## src/rtl/uart_rx_monitor.sv

```systemverilog
// Oversampling UART receive monitor: configurable frame format, receive FIFO,
// sticky error flags and a run-of-terminators detector.
module uart_rx_monitor #(
   parameter int         DIV        = 27,
   parameter int         OVRSAMP    = 16,
   parameter int         DATA_BITS  = 8,
   parameter int         PARITY     = 0,
   parameter int         STOP_BITS  = 1,
   parameter int         FIFO_DEPTH = 16,
   parameter logic [7:0] TERM_CHAR  = 8'hFF,
   parameter int         TERM_COUNT = 1
) (
   input  logic                          clk,
   input  logic                          nrst,
   input  logic                          rxd,
   input  logic                          rd,
   input  logic                          clr,
   output logic [7:0]                    data_out,
   output logic                          data_vld,
   output logic [$clog2(FIFO_DEPTH):0]   fifo_cnt,
   output logic                          overflow,
   output logic                          frame_err,
   output logic                          parity_err,
   output logic                          term
);

   localparam int   DIV_W   = (DIV > 1) ? $clog2(DIV) : 1;
   localparam int   OS_W    = $clog2(OVRSAMP);
   localparam int   PTR_W   = $clog2(FIFO_DEPTH);
   localparam int   CNT_W   = PTR_W + 1;
   localparam int   RUN_W   = $clog2(TERM_COUNT + 1);
   localparam logic ODD_PAR = (PARITY == 1);

   typedef enum logic [2:0] {
      S_IDLE, S_START, S_DATA, S_PARITY, S_STOP, S_DONE
   } state_t;

   state_t               state, state_nxt;
   logic [1:0]           sync;
   logic                 rx_s, rx_prev, start_edge;
   logic [DIV_W-1:0]     div_cnt;
   logic [OS_W-1:0]      os_cnt;
   logic [3:0]           bit_cnt;
   logic [DATA_BITS-1:0] shreg;
   logic                 bad_par, bad_frm;
   logic                 tick, smp_start, smp_bit, last_bit, par_mismatch;
   logic                 done, is_term, good, push_req, push, pop, full, drop;
   logic [PTR_W-1:0]     wr_ptr, rd_ptr;
   logic [RUN_W-1:0]     run_cnt;
   logic [DATA_BITS-1:0] mem [FIFO_DEPTH];

   // Two-flop synchroniser plus one more stage for falling-edge detection.
   always_ff @(posedge clk or negedge nrst) begin
      if (!nrst) begin
         sync    <= 2'b11;
         rx_prev <= 1'b1;
      end else begin
         // NOTE: non-blocking so each stage takes the previous stage's old value.
         sync    <= {sync[0], rxd};
         rx_prev <= sync[1];
      end
   end

   assign rx_s       = sync[1];
   assign start_edge = rx_prev & ~rx_s;

   assign tick      = (state != S_IDLE) && (div_cnt == DIV_W'(DIV - 1));
   assign smp_start = tick && (state == S_START) && (os_cnt == OS_W'(OVRSAMP / 2 - 1));
   assign smp_bit   = tick && (state inside {S_DATA, S_PARITY, S_STOP})
                      && (os_cnt == OS_W'(OVRSAMP - 1));
   assign last_bit  = (state == S_DATA) ? (bit_cnt == 4'(DATA_BITS - 1)) :
                      (state == S_STOP) ? (bit_cnt == 4'(STOP_BITS - 1)) : 1'b1;
   assign par_mismatch = (^{shreg, rx_s}) != ODD_PAR;

   always_ff @(posedge clk or negedge nrst) begin
      if (!nrst) state <= S_IDLE;
      else       state <= state_nxt;
   end

   always_comb begin
      // NOTE: default first so every path assigns state_nxt and no latch is inferred.
      state_nxt = state;
      case (state)
         S_IDLE:   if (start_edge) state_nxt = S_START;
         S_START:  if (smp_start) state_nxt = rx_s ? S_IDLE : S_DATA;
         S_DATA:   if (smp_bit && last_bit) state_nxt = (PARITY != 0) ? S_PARITY : S_STOP;
         S_PARITY: if (smp_bit) state_nxt = S_STOP;
         S_STOP:   if (smp_bit && last_bit) state_nxt = S_DONE;
         S_DONE:   state_nxt = S_IDLE;
         default:  state_nxt = S_IDLE;
      endcase
   end

   // Timing counters are held in IDLE so ticks are phase-aligned to the start edge.
   always_ff @(posedge clk or negedge nrst) begin
      if (!nrst) begin
         div_cnt <= '0;
         os_cnt  <= '0;
         bit_cnt <= '0;
         shreg   <= '0;
         bad_par <= 1'b0;
         bad_frm <= 1'b0;
      end else begin
         div_cnt <= (state == S_IDLE || tick) ? '0 : div_cnt + DIV_W'(1);
         if (state == S_IDLE)
            os_cnt <= '0;
         else if (tick)
            os_cnt <= (smp_start || smp_bit) ? '0 : os_cnt + OS_W'(1);
         if (state == S_IDLE)
            bit_cnt <= '0;
         else if (smp_bit)
            bit_cnt <= last_bit ? 4'd0 : bit_cnt + 4'd1;
         if (smp_bit && state == S_DATA)
            shreg <= {rx_s, shreg[DATA_BITS-1:1]};
         if (state == S_IDLE) begin
            bad_par <= 1'b0;
            bad_frm <= 1'b0;
         end else if (smp_bit) begin
            if (state == S_PARITY && par_mismatch) bad_par <= 1'b1;
            if (state == S_STOP && !rx_s)          bad_frm <= 1'b1;
         end
      end
   end

   assign done     = (state == S_DONE);
   assign good     = ~bad_frm & ~bad_par;
   assign is_term  = (shreg == TERM_CHAR[DATA_BITS-1:0]);
   assign push_req = done & good & ~is_term;
   assign full     = (fifo_cnt == CNT_W'(FIFO_DEPTH));
   assign pop      = rd & data_vld;
   assign push     = push_req & (~full | pop);
   assign drop     = push_req & full & ~pop;

   // NOTE: storage has no reset; only pointers and count need a known state.
   always_ff @(posedge clk) begin
      if (push) mem[wr_ptr] <= shreg;
   end

   always_ff @(posedge clk or negedge nrst) begin
      if (!nrst) begin
         wr_ptr   <= '0;
         rd_ptr   <= '0;
         fifo_cnt <= '0;
      end else begin
         if (push) wr_ptr <= wr_ptr + PTR_W'(1);
         if (pop)  rd_ptr <= rd_ptr + PTR_W'(1);
         if (push && !pop)      fifo_cnt <= fifo_cnt + CNT_W'(1);
         else if (pop && !push) fifo_cnt <= fifo_cnt - CNT_W'(1);
      end
   end

   assign data_vld = (fifo_cnt != '0);
   assign data_out = data_vld ? 8'(mem[rd_ptr]) : 8'h00;

   // Sticky flags: a set event in the same cycle as clr wins.
   always_ff @(posedge clk or negedge nrst) begin
      if (!nrst) begin
         overflow   <= 1'b0;
         frame_err  <= 1'b0;
         parity_err <= 1'b0;
         term       <= 1'b0;
         run_cnt    <= '0;
      end else begin
         overflow   <= drop                        | (overflow   & ~clr);
         frame_err  <= (done & bad_frm)            | (frame_err  & ~clr);
         parity_err <= (done & ~bad_frm & bad_par) | (parity_err & ~clr);
         term       <= (done & good & is_term & (run_cnt >= RUN_W'(TERM_COUNT - 1)))
                       | (term & ~clr);
         if (done) begin
            if (!good || !is_term)
               run_cnt <= '0;
            else if (run_cnt != RUN_W'(TERM_COUNT))
               run_cnt <= run_cnt + RUN_W'(1);
         end
      end
   end

endmodule

```

## config.mk

```make
export PLATFORM = ihp-sg13g2
export DESIGN_NAME = uart_rx_monitor
export DESIGN_NICKNAME = d
export VERILOG_FILES = /design/src/rtl/uart_rx_monitor.sv
export SDC_FILE = /design/constraint.sdc
export NUM_CORES = 1
export LEC_CHECK = 0
export ABC_AREA = 1
export BUFFER_PORTS_ARGS = -buffer_cell sg13g2_buf_2
export CAP_MARGIN = 20
export CORE_MARGIN = 25
export CORE_UTILIZATION = 35
export CTS_BUF_LIST = sg13g2_buf_4
export DETAILED_ROUTE_END_ITERATION = 12
export MAX_ROUTING_LAYER = Metal4
export PLACE_DENSITY = 0.55
export SLEW_MARGIN = 10
export SYNTH_ARGS = -nofsm -noshare
export SYNTH_HDL_FRONTEND = slang
export SYNTH_SLANG_ARGS = --single-unit
```

## constraint.sdc

```tcl
create_clock -name clk -period 1.7 [get_ports clk]
set_input_delay 0.085 -clock clk [delete_from_list [all_inputs] [get_ports clk]]
set_output_delay 0.085 -clock clk [all_outputs]
set_load 0.02 [all_outputs]
```

==> reports/metrics.csv, run 1 <==
stage,metric,value,unit
status,outcome,"finished, violations left",
status,violations,fanout limit,
floorplanning,fp-row-count,54,
finish,area_growth,16.4,%
finish,final_util,41.9,%
finish,final_nets,1208,
grt,grt_usage,7.72,%
grt,antenna_found_initial,0,
logic_synthesis,synthDistinctLibCells,30,
sta,rsz0062_at_grt,true,
worst_setup_path,cp-end-kind,output port,
logic_synthesis,synth_top_area_cell,dfrbpq_1,
power,power_frac_seq,54.2,%
place,place_ws,0.129,ns
logic_synthesis,yosys_warnings,1,
worst_setup_path,cp_max_fo,8,
power,pwr-share-comb,27.4,%
worst_setup_path,startpoint,rd_ptr[1],
worst_setup_path,cp.required,1.62,ns
worst_setup_path,cp.arrival,1.47,ns
worst_hold_path,whs_path_depth,3,
finish,mostFrequentLayoutCells,"175 x nand2_1, 170 x dfrbpq_1, 150 x o21ai_1",
floorplanning,initial_core_util,36.0,%
routing,drt_iter0_drc,292,
logic_synthesis,avgSynthCellArea,16.1,um2
routing,metal2Wirelength,15300,um
worst_setup_path,criticalPathCategory,reg -> out,
finish,final_area,17800,um2
place,placed_area,16600,um2
sta,hold_viol_final,0,
clocking,numCtsBuffers,49,
routing,vias,6789,
routing,dr_wl_metal4,203,um
floorplanning,die_y,259,um
grt,grt_max_degree,17,
worst_setup_path,r2r-start,state[1],
logic_synthesis,syn-cell-area,15300,um2
sta,fin_crit_sh,91.6,%
place,hpwlAfterDp,21200,um
sta,holdWs,0.161,ns
floorplanning,tapCellCount,0,
worst_setup_path,endpoint,data_out[1],
floorplanning,core_area,42500,um2
sta,slew_viol_final,0,
sta,skew,0.0142,ns
routing,metal3_length,12900,um
finish,final_common_cell,nand2_1,
worst_setup_path,ff2ff_path_depth,11,
clocking,path_clk_slew,0.04,ns
logic_synthesis,synth_top_area_share,55.6,%
logic_synthesis,netlist_instances,949,
floorplanning,dieArea,67200,um2
sta,drv_fanout,1,
logic_synthesis,ys_ff_latch,174,
sta,max-slew-margin-rel,89.7,%
power,clockPowerShare,18.5,%
clocking,clk-insertion-delay-late,0.39,ns
clocking,cts_tree,done,
sta,fin_crit,1.56,ns
power,p_leak,1610,nW
place,gp_congestion,0.537,
grt,grt_remaining_overflow,0,
routing,detail-route-antenna-nets,0,
routing,drc,0,
grt,grt_pass1_wl,44500,um
sta,worstMarginPinSlew,0.259,ns
sta,fmax,642,MHz
clocking,htree_levels,5,
logic_synthesis,synth.area.top_cells,"dfrbpq_1 56%, o21ai_1 8.9%, nand2_1 8.4%, nand3_1 5.3%, nand2b_1 4.1%",
power,internal-power,8.34,mW
power,irDropWorstVdd,16500,uV
floorplanning,io_pins,23,
sta,setup_ws,0.143,ns
power,p_sw_share,27.3,%
logic_synthesis,ys_seq_area_share,55.6,%
power,p_switching,3.14,mW
worst_hold_path,worstHoldPathType,in -> reg,
finish,n_fill_cell,2668,
worst_setup_path,ff2ff_setup_slack,0.18,ns
place,port-buffer-count,22,
floorplanning,fp.dieW,259,um
sta,setup_violations,0,
routing,drt_wl_total,28400,um
clocking,cts_max_path_buffers,3,
clocking,cts_sinks,174,
routing,avgRoutedWirePerCell,23.4,um
grt,first_global_vias,7065,
power,power.density,644,nW/um2
worst_setup_path,r2r-end,mem[8][2],
worst_setup_path,cp-start-kind,register,
routing,dr.pass1.iters,4,
routing,via_per_inst,5.59,
finish,layout-drive-gt1-share,14.0,%
clocking,cts-root-buf,buf_4,
finish,num_antenna_cells,0,
job,drv_cap,0,
sta,setup_tns,0,ns
## cell type report
| class | count | area, um2 | share of cell area, % |
|---|---|---|---|
| clock inverters | 14 | 76.2 | 0.427 |
| repair buffers | 128 | 1340 | 7.50 |
| multi-input cells | 660 | 5870 | 32.9 |
| inverters | 62 | 379 | 2.13 |
| flip-flops and latches | 174 | 8530 | 47.8 |
| tie cells | 128 | 929 | 5.21 |
| clock buffers | 49 | 711 | 3.99 |
## state kept, by name (all words and copies together) (netlist names), 2 cells and up
name	flops
mem	128
div_cnt	5
sync	2
fifo_cnt	5
wr_ptr	4
shreg	8
bit_cnt	4
os_cnt	4
state	3
rd_ptr	4
## critical path, stage by stage, from the launching register on
cell,delay [ns]
dfrbpq_2,0.21
inv_4,0.05
nor2_2,0.10
buf_8,0.12
buf_4,0.12
a21oi_1,0.08
nand3_1,0.06
nand3_1,0.10
a21oi_2,0.12
buf_2,0.13
## power by group through the flow
stage / logic, mW / registers, mW / clock network (mW)
finish: 3.14 / 6.22 / 2.12
global route: 3.50 / 6.25 / 2.35
CTS: 2.79 / 6.20 / 2.18
detailed placement: 2.74 / 6.27 / 0
global placement: 2.73 / 6.26 / 0
floorplan: 1.84 / 6.21 / 0
## cell families after synthesis
logic type	Yosys count	synth area share, %
AND/OR/NAND/NOR	430	23.7
AO/OA/AOI/OAI	217	13.1
flip-flops	174	55.6
buffers and inverters	114	6.32
XOR/XNOR	12	1.14
multiplexers	1	0.118
other	1	0.0474
## cells in the mapped netlist
library cell / number
mux2_1: 1
inv_1: 58
a22oi_1: 11
inv_8: 1
buf_4: 13
inv_4: 1
dfrbpq_1: 174
nand2_1: 177
buf_1: 31
nor2b_1: 4
a221oi_1: 1
buf_8: 6
nand4_1: 5
xnor2_1: 8
nand2_2: 26
nand2b_1: 69
tiehi: 1
nand3b_1: 2
o21ai_1: 150
a21o_1: 2
buf_2: 1
nor3_1: 11
nor2_1: 34
inv_2: 2
nor2_2: 9
nor3_2: 4
a21oi_1: 53
nand3_1: 89
xor2_1: 4
buf_16: 1
## layer usage
metal | part of all wire [%] | GRT usage, %
Metal5 | 0 | -
Metal4 | 0.72 | 0.0506
Metal3 | 45 | 9.66
Metal2 | 54 | 12.9
## what timing repair did
action                     CTS  global route
hold endpoints to repair    11             0
gates resized for setup      6            55
hold buffers                 5             0
setup endpoints to repair    8            56
pin swaps                    0            16
setup buffers                0             4
## worst min path at each step
| stage | slack [ns] | endpoint | start |
|---|---|---|---|
| floorplan | 0.14 | sync[0] | rxd |
| global placement | 0.19 | sync[1] | sync[0] |
| detailed placement | 0.19 | sync[1] | sync[0] |
| CTS | 0.13 | sync[0] | rxd |
| global route | 0.11 | sync[0] | rxd |
| finish | 0.16 | sync[0] | rxd |
## stage by stage
stage	power (mW)	cells
final	11.5	1215
after detailed placement	9.01	1143
after floorplan	8.06	1076
after CTS	11.2	1211
after global routing	12.1	1215
after global placement	9.00	1143
(Power assumes the default switching activity.)
==> run 2: changes to the inputs <==
--- a/config.mk
+++ b/config.mk
@@ -13,7 +13,7 @@
 export CTS_BUF_LIST = sg13g2_buf_4
 export DETAILED_ROUTE_END_ITERATION = 12
 export MAX_ROUTING_LAYER = Metal4
-export PLACE_DENSITY = 0.55
+export PLACE_DENSITY = 0.51
 export SLEW_MARGIN = 10
 export SYNTH_ARGS = -nofsm -noshare
 export SYNTH_HDL_FRONTEND = slang
==> run 2 against run 1 <==
  * The flow still finishes with violations (fanout limit)
  * Worst setup slack lost 0.029 ns
  * Die area is the same
  * Combinational power grew 7.3%
  * Register-to-register slack gained 0.02 ns
  * Critical endpoint unchanged
  * Largest power group unchanged
==> reports/metrics.csv, run 2 (synthesized netlist as in run 1, its figures left out) <==
stage,metric,value,unit
status,outcome,"finished, violations left",
status,violations,fanout limit,
sta,setup_ws,0.114,ns
sta,drv_fanout,1,
routing,drc,0,
routing,via_per_inst,5.49,
clocking,cts_max_path_buffers,3,
clocking,path_clk_slew,0.04,ns
worst_setup_path,cp_cell_sequence,nand2_2 -> inv_4 -> buf_16 -> buf_1 -> buf_2 -> nand2_2 -> nand3_1 -> nand3_1 -> a21oi_2 -> buf_8,
place,place_inst,1145,
finish,layout-drive-gt1-share,13.5,%
place,gp_congestion,0.541,
routing,detail-route-antenna-nets,0,
sta,worstMarginPinSlew,0.350,ns
worst_setup_path,cp-start-kind,register,
sta,fin_crit,1.59,ns
power,power.density,652,nW/um2
floorplanning,dieArea,67200,um2
worst_setup_path,crit_buf_inv,5,
sta,hold_viol_final,0,
routing,vias,6722,
finish,largest_reg_flops,128,
worst_setup_path,path_delay_family,buffers and inverters,
finish,final_common_cell,nand2_1,
worst_setup_path,r2r-start,state[1],
place,hpwlAfterDp,22000,um
floorplanning,die_y,259,um
clocking,cts_tree,done,
worst_setup_path,cp_max_fo,6,
finish,n_fill_cell,2622,
routing,avgRoutedWirePerCell,24.3,um
worst_setup_path,critPathMaxStageDelay,0.26,ns
clocking,clk-insertion-delay-late,0.39,ns
floorplanning,fp.dieW,259,um
clocking,cts-root-buf,buf_4,
floorplanning,fp-row-count,54,
sta,rsz0062_at_grt,true,
power,irDropWorstVdd,11400,uV
place,place_ws,0.128,ns
worst_setup_path,r2r-end,mem[6][4],
finish,fin_cells,1224,
sta,max-slew-margin-rel,86.1,%
sta,fmax,630,MHz
sta,fin_crit_sh,93.3,%
worst_hold_path,holdPathEnd,sync[0],
worst_setup_path,ff2ff_path_depth,10,
clocking,cts_sinks,174,
routing,dr_wl_metal4,262,um
worst_setup_path,criticalPathCategory,reg -> out,
sta,holdWs,0.162,ns
worst_setup_path,cp.arrival,1.50,ns
floorplanning,core_area,42500,um2
finish,largestRegisters,"mem (128), shreg (8)",
grt,antenna_found_initial,0,
worst_setup_path,ff2ff_setup_slack,0.20,ns
clocking,numCtsBuffers,49,
routing,drt_iter0_drc,255,
floorplanning,tapCellCount,0,
finish,area_growth,17.0,%
grt,grt_max_degree,17,
worst_setup_path,cp.required,1.62,ns
worst_setup_path,cp-end-kind,output port,
routing,metal3_length,13500,um
sta,slew_viol_final,0,
grt,grt_remaining_overflow,0,
power,p_leak,1610,nW
worst_hold_path,hold_start,rxd,
worst_setup_path,crit_slowest_cell,dfrbpq_2,
routing,dr.pass1.iters,4,
routing,metal2Wirelength,16000,um
floorplanning,initial_core_util,36.0,%
grt,grt_pass1_wl,46200,um
routing,drt_wl_total,29700,um
place,port-buffer-count,22,
job,drv_cap,0,
finish,largest_register,mem,
floorplanning,io_pins,23,
sta,skew,0.0104,ns
finish,mostFrequentLayoutCells,"174 x nand2_1, 172 x dfrbpq_1, 150 x o21ai_1",
finish,num_antenna_cells,0,
clocking,htree_levels,5,
power,power,11.7,mW
finish,final_nets,1217,
worst_hold_path,worstHoldPathType,in -> reg,
grt,grt_usage,8.13,%
worst_hold_path,whs_path_depth,3,
grt,first_global_vias,7010,
sta,setup_violations,0,
run 2: cell types whose count changed in the layout (fill, tap and decap cells not counted), moves of 2 or more:
cell,change
buf_1,+10
buf_16,+2
buf_2,+2
buf_4,-4
dfrbpq_1,+2
dfrbpq_2,-2
inv_1,+2
inv_2,-2
run 2: worst register-to-register path, stage by stage, from the launching register on:
cell	delay, ns
dfrbpq_1	0.24
inv_8	0.04
nand3_1	0.11
nor3_2	0.10
nand3_1	0.08
buf_2	0.14
nor3_2	0.12
buf_2	0.15
nand2_2	0.15
buf_4	0.15
o21ai_1	0.10
run 2: metal layers:
| metal | global-route usage [%] | vias up | part of all wire, % |
|---|---|---|---|
| Metal3 | 9.99 | 32 | 45 |
| Metal1 | - | 3702 | - |
| Metal2 | 13.9 | 2988 | 54 |
| Metal5 | - | - | 0 |
| Metal4 | 0 | 0 | 0.88 |
run 2: what timing repair did:
item | 4_1_cts | 5_1_grt
setup buffers | 0 | 12
endpoints found under the setup margin | 8 | 20
endpoints found under the hold margin | 14 | 0
cloned | 0 | 0
pin swaps | 5 | 19
hold buffers | 4 | 0
gates resized for setup | 29 | 41
run 2: where the power goes:
group	switching, mW	internal [mW]
Combinational	1.98	1.39
Clock	1.04	1.08
Sequential	0.200	5.99
Total	3.22	8.47
run 2: worst max path at each step:
| stage | startpoint | to | depth (start not counted) | slack [ns] |
|---|---|---|---|---|
| 2_1_floorplan | fifo_cnt[0] | fifo_cnt[4] | 15 | 0.31 |
| 3_3_place_gp | state[1] | mem[9][0] | 11 | 0.16 |
| 3_5_place_dp | state[1] | mem[9][0] | 11 | 0.13 |
| 4_1_cts | rd_ptr[0] | data_out[0] | 8 | -0.005 |
| 5_1_grt | rd_ptr[0] | data_out[0] | 8 | -0.05 |
| 6_report | rd_ptr[0] | data_out[1] | 10 | 0.11 |
run 2: cell type report:
type | instances | area, um2 | area share, %
flip-flops and latches | 174 | 8530 | 47.6
multi-input cells | 660 | 5870 | 32.7
repair buffers | 137 | 1440 | 8.05
tie cells | 128 | 929 | 5.18
clock buffers | 49 | 711 | 3.97
inverters | 62 | 376 | 2.09
clock inverters | 14 | 76.2 | 0.425
run 2: stage by stage:
| step | TNS [ns] | utilization, % | cell area (um2) |
|---|---|---|---|
| final | 0 | 42.2 | 17900 |
| after global placement | 0 | 39.0 | 16600 |
| after CTS | -0.00896 | 41.3 | 17600 |
| after global routing | -0.308 | 42.2 | 17900 |
| after detailed placement | 0 | 39.0 | 16600 |
| after floorplan | 0 | - | 16200 |
==> run 3: changes to the inputs <==
--- a/config.mk
+++ b/config.mk
@@ -11,9 +11,11 @@
 export CORE_MARGIN = 25
 export CORE_UTILIZATION = 35
 export CTS_BUF_LIST = sg13g2_buf_4
+export CTS_CLUSTER_SIZE = 6
 export DETAILED_ROUTE_END_ITERATION = 12
 export MAX_ROUTING_LAYER = Metal4
 export PLACE_DENSITY = 0.51
+export REMOVE_ABC_BUFFERS = 1
 export SLEW_MARGIN = 10
 export SYNTH_ARGS = -nofsm -noshare
 export SYNTH_HDL_FRONTEND = slang
==> run 3 against run 2 <==
  * The run still ends with fanout limit unresolved
  * Non-clock buffer count is 4 lower
  * Sequential cell count unchanged
  * Sequential share of layout area is 0.53 points higher
  * Worst hold slack got worse by 0.0041 ns
  * Clock skew up 0.0013 ns
  * Register-to-register slack worse by 0.03 ns
  * Worst setup slack worse by 0.033 ns
  * Global-route usage up 0.25 points
  * Critical endpoint is now data_out[3]
==> reports/metrics.csv, run 3 (synthesized netlist as in run 1, its figures left out) <==
stage,metric,value,unit
clocking,clk-insertion-delay-late,0.40,ns
place,gp_congestion,0.558,
finish,num_antenna_cells,0,
floorplanning,fp.dieW,259,um
sta,setup_ws,0.0804,ns
sta,rsz0062_at_grt,true,
clocking,htree_levels,5,
clocking,cts_sinks,174,
worst_setup_path,cp-start-kind,register,
finish,layout-drive-gt1-share,13.4,%
sta,fin_crit,1.62,ns
sta,fmax,617,MHz
sta,setup_violations,0,
grt,grt_use_metal4,0.107,%
finish,mostFrequentLayoutCells,"176 x nand2_1, 171 x dfrbpq_1, 150 x o21ai_1",
floorplanning,core_area,42500,um2
power,internal-power,8.22,mW
sta,worstMarginPinSlew,0.265,ns
worst_setup_path,cp.arrival,1.53,ns
place,place_inst,1144,
finish,final_area,17700,um2
sta,holdWs,0.158,ns
routing,drt_iter0_drc,380,
finish,final_nets,1213,
finish,final_common_cell,nand2_1,
grt,gr-usage-metal3,10.4,%
finish,multi_input_area,5860,um2
floorplanning,tapCellCount,0,
grt,first_global_vias,7046,
clocking,cts_tree,done,
worst_setup_path,cp_max_fo,8,
power,p_switching,3.21,mW
floorplanning,io_pins,23,
routing,vias,6789,
sta,hold_viol_final,0,
routing,drc,0,
clocking,path_clk_slew,0.04,ns
sta,setup_tns,0,ns
place,hpwlAfterDp,22700,um
routing,dr_wl_metal4,525,um
status,violations,fanout limit,
power,irDropWorstVdd,12000,uV
finish,largestRegisters,"mem (128), shreg (8)",
routing,via_per_inst,5.56,
grt,grt_usage,8.37,%
sta,skew,0.0117,ns
floorplanning,initial_core_util,36.0,%
routing,avgRoutedWirePerCell,25.0,um
worst_setup_path,criticalPathCategory,reg -> out,
grt,top_usage_layer,Metal2,
place,port-buffer-count,22,
finish,largest_register,mem,
sta,fin_crit_sh,95.3,%
clocking,cts-root-buf,buf_4,
job,drv_cap,0,
floorplanning,dieArea,67200,um2
power,power.density,644,nW/um2
grt,grt_remaining_overflow,0,
place,placed_area,16600,um2
routing,metal2Wirelength,15700,um
finish,area_growth,15.8,%
grt,use_metal2,14.1,%
status,outcome,"finished, violations left",
sta,drv_fanout,1,
sta,slew_viol_final,0,
routing,detail-route-antenna-nets,0,
power,pwr-share-comb,27.1,%
finish,seqCellArea,8530,um2
power,p_leak,1620,nW
routing,dr.pass1.iters,4,
routing,metal3_length,14300,um
finish,largest_reg_flops,128,
grt,grt_max_degree,17,
clocking,cts_max_path_buffers,3,
clocking,numCtsBuffers,49,
finish,fin_cells,1220,
place,place_ws,0.142,ns
routing,drt_wl_total,30600,um
worst_setup_path,cp-end-kind,output port,
power,clockPowerShare,18.6,%
floorplanning,die_y,259,um
grt,grt_pass1_wl,47300,um
worst_setup_path,cp.required,1.62,ns
grt,antenna_found_initial,0,
worst_hold_path,worstHoldPathType,in -> reg,
power,power_frac_seq,54.3,%
finish,n_fill_cell,2634,
floorplanning,fp-row-count,54,
power,p_sw_share,28.1,%
sta,max-slew-margin-rel,89.4,%
## run 3: cell types whose count changed in the layout (fill, tap and decap cells not counted)
cell	change
nand2_1	+2
dfrbpq_2	+1
buf_8	-6
inv_1	-1
nand2_2	-2
buf_16	-2
inv_2	+1
buf_2	+7
dfrbpq_1	-1
buf_1	-3
## run 3: worst paths after layout
kind,startpoint,endpoint,slack [ns],cells after the start
hold reg to reg,sync[0],sync[1],0.20,0
min in group asynchronous,nrst,fifo_cnt[2],0.30,2
setup reg to reg,state[1],mem[15][5],0.17,11
setup / recovery,rd_ptr[0],data_out[3],0.08,8
hold / removal,rxd,sync[0],0.16,3
max in group asynchronous,nrst,shreg[7],0.93,4
## run 3: worst max-delay path, cell delays in order, from the launching register on
cell and delay [ns]:
dfrbpq_2 0.26, buf_8 0.12, buf_4 0.11, nand2b_1 0.07, nand3_1 0.05, nand3_1 0.22
nand3_1 0.09, a21oi_1 0.09, buf_2 0.12
## run 3: power by group through the flow
stage / combinational, mW / clock [mW] / sequential [mW]
detailed placement: 2.81 / 0 / 6.26
floorplan: 1.56 / 0 / 6.31
global placement: 2.82 / 0 / 6.26
finish: 3.10 / 2.12 / 6.21
global route: 3.46 / 2.34 / 6.23
CTS: 2.92 / 2.16 / 6.20
## run 3: what timing repair did
item,4_1_cts,5_1_grt
setup buffers,2,7
endpoints found under the hold margin,12,0
resized for setup,16,32
endpoints found under the setup margin,8,64
hold buffers,4,0
pin swaps,3,17
## run 3: per-stage QoR
stage	util, %	total power, mW
final	41.7	11.4
after global routing	41.7	12.0
after CTS	41.2	11.3
after detailed placement	39.0	9.07
after global placement	39.0	9.08
after floorplan	-	7.87
## run 3: per-layer routing
| layer | part of all wire [%] | vias up |
|---|---|---|
| Metal2 | 51 | 3026 |
| Metal3 | 47 | 83 |
| Metal4 | 1.7 | 0 |
| Metal1 | - | 3680 |
| Metal5 | 0 | - |
## run 3: final cells by class
class                      count  area share, %
sequential                   174           48.1
multi-input combinational    660           33.0
timing repair buffer         133           7.07
tie                          128           5.24
clock buffer                  49           4.01
inverter                      62           2.13
clock inverter                14          0.430
